--- config.mk ---
export PLATFORM = asap7
export DESIGN_NAME = button_debounce_flat
export DESIGN_NICKNAME = d
export VERILOG_FILES = /design/src/rtl/button_debounce_if.sv /design/src/rtl/button_debounce.sv /design/src/flat_wrapper.sv
export SDC_FILE = /design/constraint.sdc
export NUM_CORES = 1
export LEC_CHECK = 0
export CAP_MARGIN = 10
export CORE_MARGIN = 0.5
export CORE_UTILIZATION = 51
export CORNER = TC
export CTS_CLUSTER_SIZE = 20
export DETAILED_ROUTE_END_ITERATION = 8
export DONT_BUFFER_PORTS = 1
export HOLD_SLACK_MARGIN = 12.0
export PLACE_DENSITY = 0.69
export SYNTH_ARGS = -nofsm -noshare
export SYNTH_HDL_FRONTEND = slang
export SYNTH_SLANG_ARGS = --single-unit
--- constraint.sdc ---
# times in ps, capacitances in fF
create_clock -name clk -period 370 [get_ports clk]
set_input_delay 18.5 -clock clk [delete_from_list [all_inputs] [get_ports clk]]
set_output_delay 18.5 -clock clk [all_outputs]
set_load 1 [all_outputs]
--- src/rtl/button_debounce_if.sv ---
// Signal bundle between the raw push-button pin, its debouncer and the downstream consumers.
// No valid/ready handshake here: btn_raw is a free-running level and every output is a registered level or one-cycle strobe.
interface button_debounce_if;
  logic       btn_raw;
  logic       btn_clean;
  logic       press;
  logic       release_strobe;
  logic       long_press;
  logic [1:0] dbg_state;

  modport master (
    output btn_raw,
    input  btn_clean, press, release_strobe, long_press, dbg_state
  );

  modport slave (
    input  btn_raw,
    output btn_clean, press, release_strobe, long_press, dbg_state
  );
endinterface

--- src/rtl/button_debounce.sv ---
// Two-flop synchroniser plus stability-counter debounce for one push-button.
// Produces an active-low clean level and press/release/long-press strobes.
module button_debounce #(
  parameter int DEBOUNCE_CYCLES   = 270000,
  parameter int LONG_PRESS_CYCLES = 27000000,
  parameter int ACTIVE_LOW        = 1
) (
  input logic               clk,
  input logic               rst,
  button_debounce_if.slave  bus
);

  localparam int DW = $clog2(DEBOUNCE_CYCLES + 1);
  localparam int HW = $clog2(LONG_PRESS_CYCLES + 1);
  localparam logic           AL     = (ACTIVE_LOW != 0);
  localparam logic [DW-1:0]  D_LAST = DW'(DEBOUNCE_CYCLES - 1);
  localparam logic [HW-1:0]  H_LAST = HW'(LONG_PRESS_CYCLES - 1);
  localparam logic [HW-1:0]  H_MAX  = HW'(LONG_PRESS_CYCLES);

  typedef enum logic [1:0] {
    S_RELEASED = 2'd0,
    S_PRESSED  = 2'd1,
    S_HELD     = 2'd2
  } state_t;

  logic          sync1, sync2;
  logic          pressed_s;
  logic          accepted;
  logic [DW-1:0] deb_cnt;
  logic          mismatch, accept_fire, accept_press, accept_release;

  state_t        state, state_d;
  logic [HW-1:0] hold_cnt, hold_d;
  logic          clean_q, clean_d;
  logic          press_q, press_d;
  logic          rel_q, rel_d;
  logic          long_q, long_d;

  // Sync flops reset to the released pin level so a held button is seen as a new press.
  always_ff @(posedge clk or posedge rst) begin
    if (rst) begin
      sync1 <= AL;
      sync2 <= AL;
    end else begin
      sync1 <= bus.btn_raw;
      sync2 <= sync1;
    end
  end

  assign pressed_s      = sync2 ^ AL;
  assign mismatch       = (pressed_s != accepted);
  assign accept_fire    = mismatch && (deb_cnt == D_LAST);
  assign accept_press   = accept_fire && pressed_s;
  assign accept_release = accept_fire && !pressed_s;

  always_ff @(posedge clk or posedge rst) begin
    if (rst) begin
      accepted <= 1'b0;
      deb_cnt  <= '0;
    end else if (!mismatch) begin
      deb_cnt  <= '0;
    end else if (accept_fire) begin
      accepted <= pressed_s;
      deb_cnt  <= '0;
    end else begin
      deb_cnt  <= deb_cnt + 1'b1;
    end
  end

  always_ff @(posedge clk or posedge rst) begin
    if (rst) begin
      state    <= S_RELEASED;
      hold_cnt <= '0;
      clean_q  <= 1'b1;
      press_q  <= 1'b0;
      rel_q    <= 1'b0;
      long_q   <= 1'b0;
    end else begin
      state    <= state_d;
      hold_cnt <= hold_d;
      clean_q  <= clean_d;
      press_q  <= press_d;
      rel_q    <= rel_d;
      long_q   <= long_d;
    end
  end

  always_comb begin
    state_d = state;
    case (state)
      S_RELEASED: if (accept_press) state_d = S_PRESSED;
      S_PRESSED: begin
        if (accept_release)          state_d = S_RELEASED;
        else if (hold_cnt == H_LAST) state_d = S_HELD;
      end
      S_HELD:     if (accept_release) state_d = S_RELEASED;
      default:    state_d = S_RELEASED;
    endcase
  end

  // Release takes priority over a long-press that would fire on the same edge.
  always_comb begin
    hold_d  = hold_cnt;
    clean_d = clean_q;
    press_d = 1'b0;
    rel_d   = 1'b0;
    long_d  = 1'b0;
    case (state)
      S_RELEASED: begin
        if (accept_press) begin
          clean_d = 1'b0;
          press_d = 1'b1;
          hold_d  = '0;
        end
      end
      S_PRESSED: begin
        if (accept_release) begin
          clean_d = 1'b1;
          rel_d   = 1'b1;
        end else if (hold_cnt == H_LAST) begin
          long_d  = 1'b1;
        end else if (hold_cnt != H_MAX) begin
          hold_d  = hold_cnt + 1'b1;
        end
      end
      S_HELD: begin
        if (accept_release) begin
          clean_d = 1'b1;
          rel_d   = 1'b1;
        end
      end
      default: clean_d = 1'b1;
    endcase
  end

  assign bus.btn_clean      = clean_q;
  assign bus.press          = press_q;
  assign bus.release_strobe = rel_q;
  assign bus.long_press     = long_q;
  assign bus.dbg_state      = state;

endmodule
--- src/flat_wrapper.sv ---
// flat-port wrapper written by rule: the top's interface ports become plain ports
module button_debounce_flat 
#(
  parameter int DEBOUNCE_CYCLES   = 270000,
  parameter int LONG_PRESS_CYCLES = 27000000,
  parameter int ACTIVE_LOW        = 1
)
  (clk, rst, bus_btn_raw, bus_btn_clean, bus_press, bus_release_strobe, bus_long_press, bus_dbg_state);
  button_debounce_if bus_i ();
  input logic clk;
  input logic rst;
  input wire logic [$bits(bus_i.btn_raw)-1:0] bus_btn_raw;
  output wire logic [$bits(bus_i.btn_clean)-1:0] bus_btn_clean;
  output wire logic [$bits(bus_i.press)-1:0] bus_press;
  output wire logic [$bits(bus_i.release_strobe)-1:0] bus_release_strobe;
  output wire logic [$bits(bus_i.long_press)-1:0] bus_long_press;
  output wire logic [$bits(bus_i.dbg_state)-1:0] bus_dbg_state;
  assign bus_i.btn_raw = bus_btn_raw;
  assign bus_btn_clean = bus_i.btn_clean;
  assign bus_press = bus_i.press;
  assign bus_release_strobe = bus_i.release_strobe;
  assign bus_long_press = bus_i.long_press;
  assign bus_dbg_state = bus_i.dbg_state;
  button_debounce #(.DEBOUNCE_CYCLES(DEBOUNCE_CYCLES), .LONG_PRESS_CYCLES(LONG_PRESS_CYCLES), .ACTIVE_LOW(ACTIVE_LOW)) u_core (.clk(clk), .rst(rst), .bus(bus_i));
endmodule
==> flow_metrics.env, run 1 <==
export IMPL_wire_per_inst_um=1.71
export IMPL_skew_ps=6.92
export IMPL_postLayoutCoreUtil_pct=60.1
export IMPL_synth_warnings=1
export IMPL_r2r_end="u_core.hold_cnt[16]"
export IMPL_rsz0062_at_grt="false"
export IMPL_status="complete, no violations"
export IMPL_maxCapViolCount=0
export IMPL_htree_levels=2
export IMPL_min_from="bus_btn_raw"
export IMPL_critical_path_max_fanout=19
export IMPL_clock_sinks=53
export IMPL_clockRootBuffer="BUFx2"
export IMPL_ys_types=35
export IMPL_cp_required_ps=429
export IMPL_dr_pass1_iters=2
export IMPL_crit_arrival_ps=424
export IMPL_die_x_um=10.3
export IMPL_relSlewSlack_pct=52.8
export IMPL_setup_tns_ps=0
export IMPL_gp_congestion=0.541
export IMPL_drc=0
export IMPL_p_leak_nw=38.8
export IMPL_drt_vias_per_instance=7.00
export IMPL_cts_resized=0
export IMPL_place_area_um2=49.4
export IMPL_overflow=0
export IMPL_hp_class="input pin to flop"
export IMPL_min_path_cells=5
export IMPL_hold_viol_final=0
export IMPL_clk_pin_slew_ps=50
export IMPL_grtUsageTotal_pct=9.40
export IMPL_cp_end_kind="flop"
export IMPL_num_rows=34
export IMPL_grt_max_degree=35
export IMPL_clock_latency_ps=60
export IMPL_rr_startpoint="u_core.hold_cnt[13]"
export IMPL_ys_seq_elements=53
export IMPL_criticalPathCategory="flop to flop"
export IMPL_finalInstanceArea_um2=51.2
export IMPL_synth_area_top_cells="DFFASRHQNx1, OR3x1, NOR2x1"
export IMPL_instances_no_fill=461
export IMPL_yosys_top_cells_count="DFFASRHQNx1, INVx1, OR3x1, NOR2x1, AND3x1"
export IMPL_post_place_cells=439
export IMPL_fmax_ghz=2.74
export IMPL_power_density_nw_per_um2=3800
export IMPL_clockBufferDepth=2
export IMPL_die_h_um=10.3
export IMPL_ioPinCount=9
export IMPL_grt_pass1_vias=2848
export IMPL_routed_via_count=3229
export IMPL_coreArea_um2=85.3
export IMPL_dp_hpwl_um=546
export IMPL_async_reset_ff_share_pct=100
export IMPL_whs_endpoint="u_core.sync1"
export IMPL_netlist_area_um2=44.4
export IMPL_drv_slew=0
export IMPL_synth_top_area_cell="DFFASRHQNx1"
export IMPL_crit_slowest_cell="DFFASRHQNx1"
export IMPL_critPathMaxStageDelay_ps=76
export IMPL_irDropWorstVdd_mv=1.51
export IMPL_post_route_min_period_ps=365
export IMPL_synthCells=311
export IMPL_seq_area_frac_synth_pct=45.3
export IMPL_syn_to_final_growth_pct=15.4
export IMPL_crit_chain="OR5x1 > OR2x2 > OR5x1 > OR2x2 > BUFx3 > OA211x2 > AO21x2"
export IMPL_synth_flop_cell="DFFASRHQNx1"
export IMPL_crit_path_start="u_core.hold_cnt[13]"
export IMPL_fin_nets=395
export IMPL_yosysMostFrequentCell="DFFASRHQNx1"
export IMPL_setup_viol=0
export IMPL_grt_pass1_wl_um=1310
export IMPL_crit_path_start_kind="flop"
export IMPL_dr_first_iter_drc_count=101
export IMPL_cts_inserted_buffers=5
export IMPL_r2r_cells=7
export IMPL_detail_route_antenna_nets=0
export IMPL_antenna_cells=0
export IMPL_synth_top_area_share_pct=45.3
export IMPL_wirelength_um=789
export IMPL_start_util_pct=52.1
export IMPL_drive_above_1_share_pct=24.9
export IMPL_worst_pin_slew_ps=151
export IMPL_cts_tree="built"
export IMPL_synth_avg_cell_area_um2=0.143
export IMPL_port_buffers=0
export IMPL_period_share_pct=98.6
export IMPL_r2r_setup_slack_ps=5
export IMPL_die_area_um2=107
## logic make-up (layout without fill, tap and decap cells)
group           after synthesis  after routing  synth area share, %
xor+xnor                      7              7                 2.53
compound gates               50             50                 13.4
fa+ha+maj                     1              1                0.296
flops                        53             53                 45.3
other cells                   1             53               0.0985
buf+inv                      45             75                 5.94
simple gates                154            154                 32.4
## layer usage
layer  GRT usage, %  share of wire [%]  vias to the layer above  wire, um
M3             17.9                 49                      192       383
M4             1.80                9.1                        7        72
M6                0                  0                        0         0
M1                -                  -                     1209         -
M5             1.83                1.0                        0         8
M7                0                  0                        -         0
M2             24.7                 41                     1821       324
## registers in the layout, summed over array words and instances (netlist names)
register / cells
u_core.deb_cnt: 19
u_core.bus.release_strobe: 1
u_core.bus.long_press: 1
u_core.bus.dbg_state: 2
u_core.sync2: 1
u_core.bus.btn_clean: 1
u_core.bus.press: 1
u_core.accepted: 1
u_core.sync1: 1
u_core.hold_cnt: 25
## worst max-delay path by stage
stage                                endpoint  slack, ps  cells after the start
after floorplan           u_core.hold_cnt[23]         26                      7
after global placement    u_core.hold_cnt[11]         14                      7
after detailed placement  u_core.hold_cnt[16]          9                      7
after CTS                 u_core.hold_cnt[16]          3                      7
after global routing       u_core.deb_cnt[18]        0.8                      7
final                     u_core.hold_cnt[16]          5                      7
## final cells by class
class	instances	area, um^2
fillers	499	34.0
inverters	31	1.37
repair buffers	36	3.11
multi-input cells	212	21.6
flip-flops and latches	53	20.1
clock inverters	1	0.117
clock buffers	7	0.642
tie cells	53	2.32
well taps	68	1.98
## worst max-delay path, delay by kind of cell, from the launching register on
kind | cells | cell delay (ps)
simple gates | 4 | 180
compound gates | 2 | 73
flops | 1 | 76
buf+inv | 1 | 35
## repair_timing
action	4_1_cts	5_1_grt
setup buffers	0	3
endpoints found under the hold margin	38	0
hold buffers	11	0
endpoints found under the setup margin	0	6
## where the power goes
| group | switching (W) | total, W | internal, W |
|---|---|---|---|
| Clock | 0.0000550 | 0.0000848 | 0.0000298 |
| Sequential | 0.000000667 | 0.0000944 | 0.0000937 |
| Combinational | 0.0000108 | 0.0000157 | 0.00000486 |
## per-stage QoR
step | total power, W | hold WS (ps) | setup WS [ps]
floorplan | 0.000110 | 8.12 | 25.8
global placement | 0.000112 | 8.15 | 13.5
detailed placement | 0.000112 | 8.17 | 8.52
CTS | 0.000197 | 15.6 | 3.41
global route | 0.000201 | 14.0 | 0.814
finish | 0.000195 | 17.7 | 5.00
## cell usage in the layout, fill, tap and decap left out, types with 6 or more instances in the layout
cell,n
OA211x2,6
AOI21x1,6
NOR2x1,24
NAND2x1,18
OR3x1,27
DFFASRHQNx1,53
AND4x1,9
INVx1,30
OR2x2,12
AO21x1,8
TIEHIx1,53
BUFx2,17
AND3x1,19
BUFx3,23
OAI21x1,7
OR4x1,17
OR5x1,8
AND2x2,13
Note: power is estimated with default switching activity, not from simulation.
==> inputs of run 2 (changes only) <==
Settings changed: CORE_ASPECT_RATIO from default to 1.75, GPL_TIMING_DRIVEN from default to 0.
==> flow_metrics.env, run 2 (synthesis gave the netlist of run 1 again) <==
export IMPL_status="complete, no violations"
export IMPL_maxCapViolCount=0
export IMPL_largest_reg_flops=25
export IMPL_antenna_cells=0
export IMPL_drv_slew=0
export IMPL_setup_ws_ps=4.74
export IMPL_p_comb_share_pct=8.2
export IMPL_wirelength_um=875
export IMPL_die_h_um=13.3
export IMPL_rsz0062_at_grt="false"
export IMPL_crit_path_start_kind="flop"
export IMPL_ioPinCount=9
export IMPL_grt_max_degree=22
export IMPL_top_register="u_core.hold_cnt"
export IMPL_power_switching_w=0.0000668
export IMPL_overflow=0
export IMPL_start_util_pct=52.5
export IMPL_skew_ps=4.34
export IMPL_crit_arrival_ps=412
export IMPL_clockBufferDepth=2
export IMPL_cp_end_kind="flop"
export IMPL_crit_slowest_cell="DFFASRHQNx1"
export IMPL_setup_viol=0
export IMPL_instances_no_fill=488
export IMPL_p_leak_nw=40.6
export IMPL_dr_first_iter_drc_count=79
export IMPL_drt_vias_per_instance=6.63
export IMPL_wire_per_inst_um=1.79
export IMPL_critical_path_max_fanout=10
export IMPL_grt_pass1_vias=3037
export IMPL_clk_pin_slew_ps=29
export IMPL_relSlewSlack_pct=78.2
export IMPL_num_rows=45
export IMPL_dr_pass1_iters=4
export IMPL_p_total_w=0.000203
export IMPL_fin_nets=400
export IMPL_power_frac_clock_pct=44.9
export IMPL_crit_family="simple AND/OR/NAND/NOR gates"
export IMPL_clockRootBuffer="BUFx4"
export IMPL_worst_pin_slew_ps=69.8
export IMPL_coreArea_um2=84.6
export IMPL_htree_levels=2
export IMPL_clock_latency_ps=60
export IMPL_power_density_nw_per_um2=3840
export IMPL_dp_slack_ps=-5.08
export IMPL_die_x_um=8.05
export IMPL_cp_required_ps=416
export IMPL_clock_sinks=53
export IMPL_fmax_ghz=2.74
export IMPL_critPathMaxStageDelay_ps=72
export IMPL_period_share_pct=98.7
export IMPL_grtUsageTotal_pct=10.6
export IMPL_drive_above_1_share_pct=25.9
export IMPL_post_route_min_period_ps=365
export IMPL_intPower_w=0.000136
export IMPL_gp_congestion=0.532
export IMPL_detail_route_antenna_nets=0
export IMPL_cts_tree="built"
export IMPL_p_seq_share_pct=46.9
export IMPL_die_area_um2=107
export IMPL_syn_to_final_growth_pct=18.9
export IMPL_postLayoutCoreUtil_pct=62.4
export IMPL_criticalPathCategory="flop to flop"
export IMPL_port_buffers=0
export IMPL_irDropWorstVdd_mv=1.78
export IMPL_dp_hpwl_um=636
export IMPL_drc=0
export IMPL_path_buf_inv=1
export IMPL_grt_pass1_wl_um=1440
export IMPL_hp_class="input pin to async pin"
export IMPL_swShare_pct=32.9
export IMPL_layout_common_cells="DFFASRHQNx1, TIEHIx1, INVx1"
export IMPL_post_place_cells=455
export IMPL_cpMostUsedCell="OR5x1"
export IMPL_cts_inserted_buffers=5
export IMPL_place_area_um2=49.8
export IMPL_finalInstanceArea_um2=52.8
export IMPL_routed_via_count=3236
export IMPL_crit_chain="OR5x1 > OR2x2 > OR5x1 > NOR2x1 > BUFx2 > OR3x1 > OA21x2"
export IMPL_hold_viol_final=0
-- run 2: changes by cell type in the layout (fill, tap and decap cells not counted) --
| cell | previous run | this run |
|---|---|---|
| BUFx10 | 1 | 0 |
| BUFx12f | 0 | 2 |
| BUFx2 | 17 | 16 |
| BUFx3 | 23 | 19 |
| BUFx4 | 0 | 5 |
| BUFx6f | 2 | 4 |
| BUFx8 | 0 | 1 |
| INVx3 | 0 | 1 |
| INVx4 | 0 | 1 |
| INVx6 | 1 | 0 |
-- run 2: area by class of cell --
| class | count | area (um^2) |
|---|---|---|
| multi-input combinational | 212 | 21.6 |
| buffer | 14 | 1.30 |
| clock buffer | 6 | 0.685 |
| tie | 53 | 2.32 |
| fill | 450 | 31.8 |
| tap | 90 | 2.62 |
| timing repair buffer | 27 | 2.64 |
| sequential | 53 | 20.1 |
| inverter | 31 | 1.37 |
| clock inverter | 2 | 0.160 |
-- run 2: power groups by stage --
stage | Sequential, W | Combinational (W) | Clock [W]
2_1_floorplan | 0.0000986 | 0.0000109 | 0
3_5_place_dp | 0.0000987 | 0.0000140 | 0
6_report | 0.0000953 | 0.0000166 | 0.0000911
4_1_cts | 0.0000954 | 0.0000156 | 0.0000927
3_3_place_gp | 0.0000987 | 0.0000120 | 0
5_1_grt | 0.0000952 | 0.0000177 | 0.0000972
-- run 2: per-stage QoR --
stage / TNS [ps] / hold WS [ps]
finish: 0 / 16.3
global route: 0 / 15.8
CTS: 0 / 15.1
detailed placement: -23.1 / 8.15
global placement: -17.1 / 8.16
floorplan: 0 / 8.12
-- run 2: what timing repair did --
item                       4_1_cts  5_1_grt
hold endpoints to repair        49        0
setup buffers                    1       15
hold buffers                     9        0
resized for setup                0        1
setup endpoints to repair       11       14
pin swaps                        1        2
-- run 2: worst paths after layout --
kind | from | to | slack [ps] | cells after the start
min in group clk | bus_btn_raw | u_core.sync1 | 24 | 5
setup reg to reg | u_core.hold_cnt[13] | u_core.hold_cnt[13] | 5 | 7
max in group asynchronous | rst | u_core.sync1 | 249 | 7
setup / recovery | u_core.hold_cnt[13] | u_core.hold_cnt[13] | 5 | 7
hold / removal | rst | u_core.bus.press | 16 | 5
hold reg to reg | u_core.sync1 | u_core.sync2 | 47 | 1
-- run 2: worst reg2reg max path: stages, from the launching register on --
cell and delay [ps]:
DFFASRHQNx1 72, OR5x1 57, OR2x2 34, OR5x1 61
NOR2x1 32, BUFx2 44, OR3x1 29, OA21x2 24
-- run 2: routing by layer --
metal  wire (um)  GRT usage [%]  part of all wire [%]  up-vias
M1             -              -                     -     1219
M2           271           19.5                    31     1842
M3           536           26.5                    61      154
M4            43           1.53                   4.9       21
M5            22           2.90                   2.5        0
M6             0              0                     0        0
M7             0              0                     0        -
==> inputs of run 3 (changes only) <==
--- a/config.mk
+++ b/config.mk
@@ -7,2 +7,3 @@
 export LEC_CHECK = 0
+export ABC_CLOCK_PERIOD_IN_PS = 370
 export CAP_MARGIN = 10
==> constraint.sdc (replaced) <==
# times in ps, capacitances in fF
create_clock -name clk -period 370 [get_ports clk]
set_input_delay 55.5 -clock clk [delete_from_list [all_inputs] [get_ports clk]]
set_output_delay 55.5 -clock clk [all_outputs]
set_load 1 [all_outputs]
==> flow_metrics.env, run 3 (synthesis gave the netlist of run 1 again) <==
export IMPL_overflow=0
export IMPL_htree_levels=2
export IMPL_cts_inserted_buffers=5
export IMPL_critical_path_max_fanout=10
export IMPL_routed_via_count=3230
export IMPL_r2r_setup_slack_ps=5
export IMPL_worst_pin_slew_ps=68.0
export IMPL_relSlewSlack_pct=78.7
export IMPL_die_x_um=8.05
export IMPL_irDropWorstVdd_mv=1.80
export IMPL_setup_tns_ps=0
export IMPL_power_density_nw_per_um2=3850
export IMPL_syn_to_final_growth_pct=18.5
export IMPL_post_place_cells=455
export IMPL_clockBufferDepth=2
export IMPL_p_leak_nw=40.4
export IMPL_wire_per_inst_um=1.80
export IMPL_die_area_um2=107
export IMPL_dr_first_iter_drc_count=96
export IMPL_clock_latency_ps=60
export IMPL_place_area_um2=49.8
export IMPL_fmax_ghz=2.74
export IMPL_coreArea_um2=84.6
export IMPL_status="complete, no violations"
export IMPL_skew_ps=4.06
export IMPL_fin_nets=397
export IMPL_clockRootBuffer="BUFx4"
export IMPL_grt_pass1_vias=3025
export IMPL_cp_required_ps=417
export IMPL_antenna_cells=0
export IMPL_r2r_end="u_core.hold_cnt[13]"
export IMPL_dp_hpwl_um=636
export IMPL_grt_pass1_wl_um=1430
export IMPL_fill_cells=451
export IMPL_finalInstanceArea_um2=52.6
export IMPL_cts_tree="built"
export IMPL_setup_viol=0
export IMPL_criticalPathCategory="flop to flop"
export IMPL_layout_common_cells="DFFASRHQNx1, TIEHIx1, INVx1"
export IMPL_port_buffers=0
export IMPL_instances_no_fill=485
export IMPL_cp_end_kind="flop"
export IMPL_top_register="u_core.hold_cnt"
export IMPL_grt_max_degree=22
export IMPL_rsz0062_at_grt="false"
export IMPL_wirelength_um=871
export IMPL_setup_ws_ps=5.07
export IMPL_period_share_pct=98.6
export IMPL_dr_pass1_iters=4
export IMPL_hp_class="input pin to flop"
export IMPL_die_h_um=13.3
export IMPL_wl_m2_um=269
export IMPL_largest_reg_flops=25
export IMPL_r2r_cells=7
export IMPL_clk_pin_slew_ps=30
export IMPL_dp_slack_ps=-5.08
export IMPL_drive_above_1_share_pct=25.3
export IMPL_dr_wl_m4_um=47
export IMPL_clock_sinks=53
export IMPL_post_route_min_period_ps=365
export IMPL_drv_slew=0
export IMPL_rr_startpoint="u_core.hold_cnt[13]"
export IMPL_wl_m3_um=537
export IMPL_whs_endpoint="u_core.sync1"
export IMPL_grtUsageTotal_pct=10.5
export IMPL_min_from="bus_btn_raw"
export IMPL_crit_arrival_ps=412
export IMPL_crit_path_start_kind="flop"
export IMPL_detail_route_antenna_nets=0
export IMPL_drt_vias_per_instance=6.66
export IMPL_drc=0
export IMPL_start_util_pct=52.5
export IMPL_gp_congestion=0.532
export IMPL_num_rows=45
export IMPL_maxCapViolCount=0
export IMPL_ioPinCount=9
export IMPL_min_path_cells=3
export IMPL_hold_viol_final=0
==> run 3: cell types whose count changed in the layout (fill, tap and decap cells not counted), sizes merged <==
| cell | change |
|---|---|
| BUF | -3 |
==> run 3: worst max-delay path by stage <==
stage,from,cells after the start,slack (ps),to
2_1_floorplan,u_core.hold_cnt[3],7,26,u_core.hold_cnt[23]
3_3_place_gp,u_core.deb_cnt[0],7,-4,u_core.hold_cnt[7]
3_5_place_dp,u_core.deb_cnt[0],7,-5,u_core.hold_cnt[7]
4_1_cts,u_core.hold_cnt[10],7,0.3,u_core.hold_cnt[13]
5_1_grt,u_core.hold_cnt[5],8,0.8,u_core.hold_cnt[23]
6_report,u_core.hold_cnt[13],7,5,u_core.hold_cnt[13]
==> run 3: layer usage <==
metal	share of wire (%)	GRT usage [%]
M2	31	19.5
M3	62	26.3
M4	5.4	1.53
M5	1.8	2.74
M6	0	0
M7	0	0
==> run 3: power by group <==
group          switching [W]  internal [W]
clock network      0.0000551     0.0000362
registers         0.00000104     0.0000942
logic              0.0000107    0.00000534
total              0.0000668      0.000136
==> run 3: worst max-delay path: stages, from the launching register on <==
cell and delay, ps:
DFFASRHQNx1 72, OR5x1 56, OR2x2 34, OR5x1 60, NOR2x1 32, BUFx2 43
OR3x1 29, OA21x2 24
==> run 3: repair_timing <==
item                       CTS  global route
pin swaps                    1             2
setup buffers                1            15
hold endpoints to repair    14             0
gates resized for setup      0             1
setup endpoints to repair   11            14
hold buffers                 6             0
==> run 3: layout make-up <==
cell class | count | area, um^2 | area share (%)
buffer | 14 | 1.30 | 2.47
clock buffer | 6 | 0.685 | 1.30
clock inverter | 2 | 0.160 | 0.305
inverter | 31 | 1.37 | 2.61
multi-input combinational | 212 | 21.6 | 41.1
sequential | 53 | 20.1 | 38.2
tap | 90 | 2.62 | 4.99
tie | 53 | 2.32 | 4.41
timing repair buffer | 24 | 2.42 | 4.60
==> run 3: per-stage QoR <==
stage | utilization [%] | total power, W | hold slack [ps]
6_report | 62.1 | 0.000203 | 25.2
5_1_grt | 62.1 | 0.000209 | 22.0
4_1_cts | 60.5 | 0.000203 | 24.6
3_5_place_dp | 58.9 | 0.000113 | 45.2
3_3_place_gp | 58.2 | 0.000111 | 45.2
2_1_floorplan | - | 0.000110 | 45.1
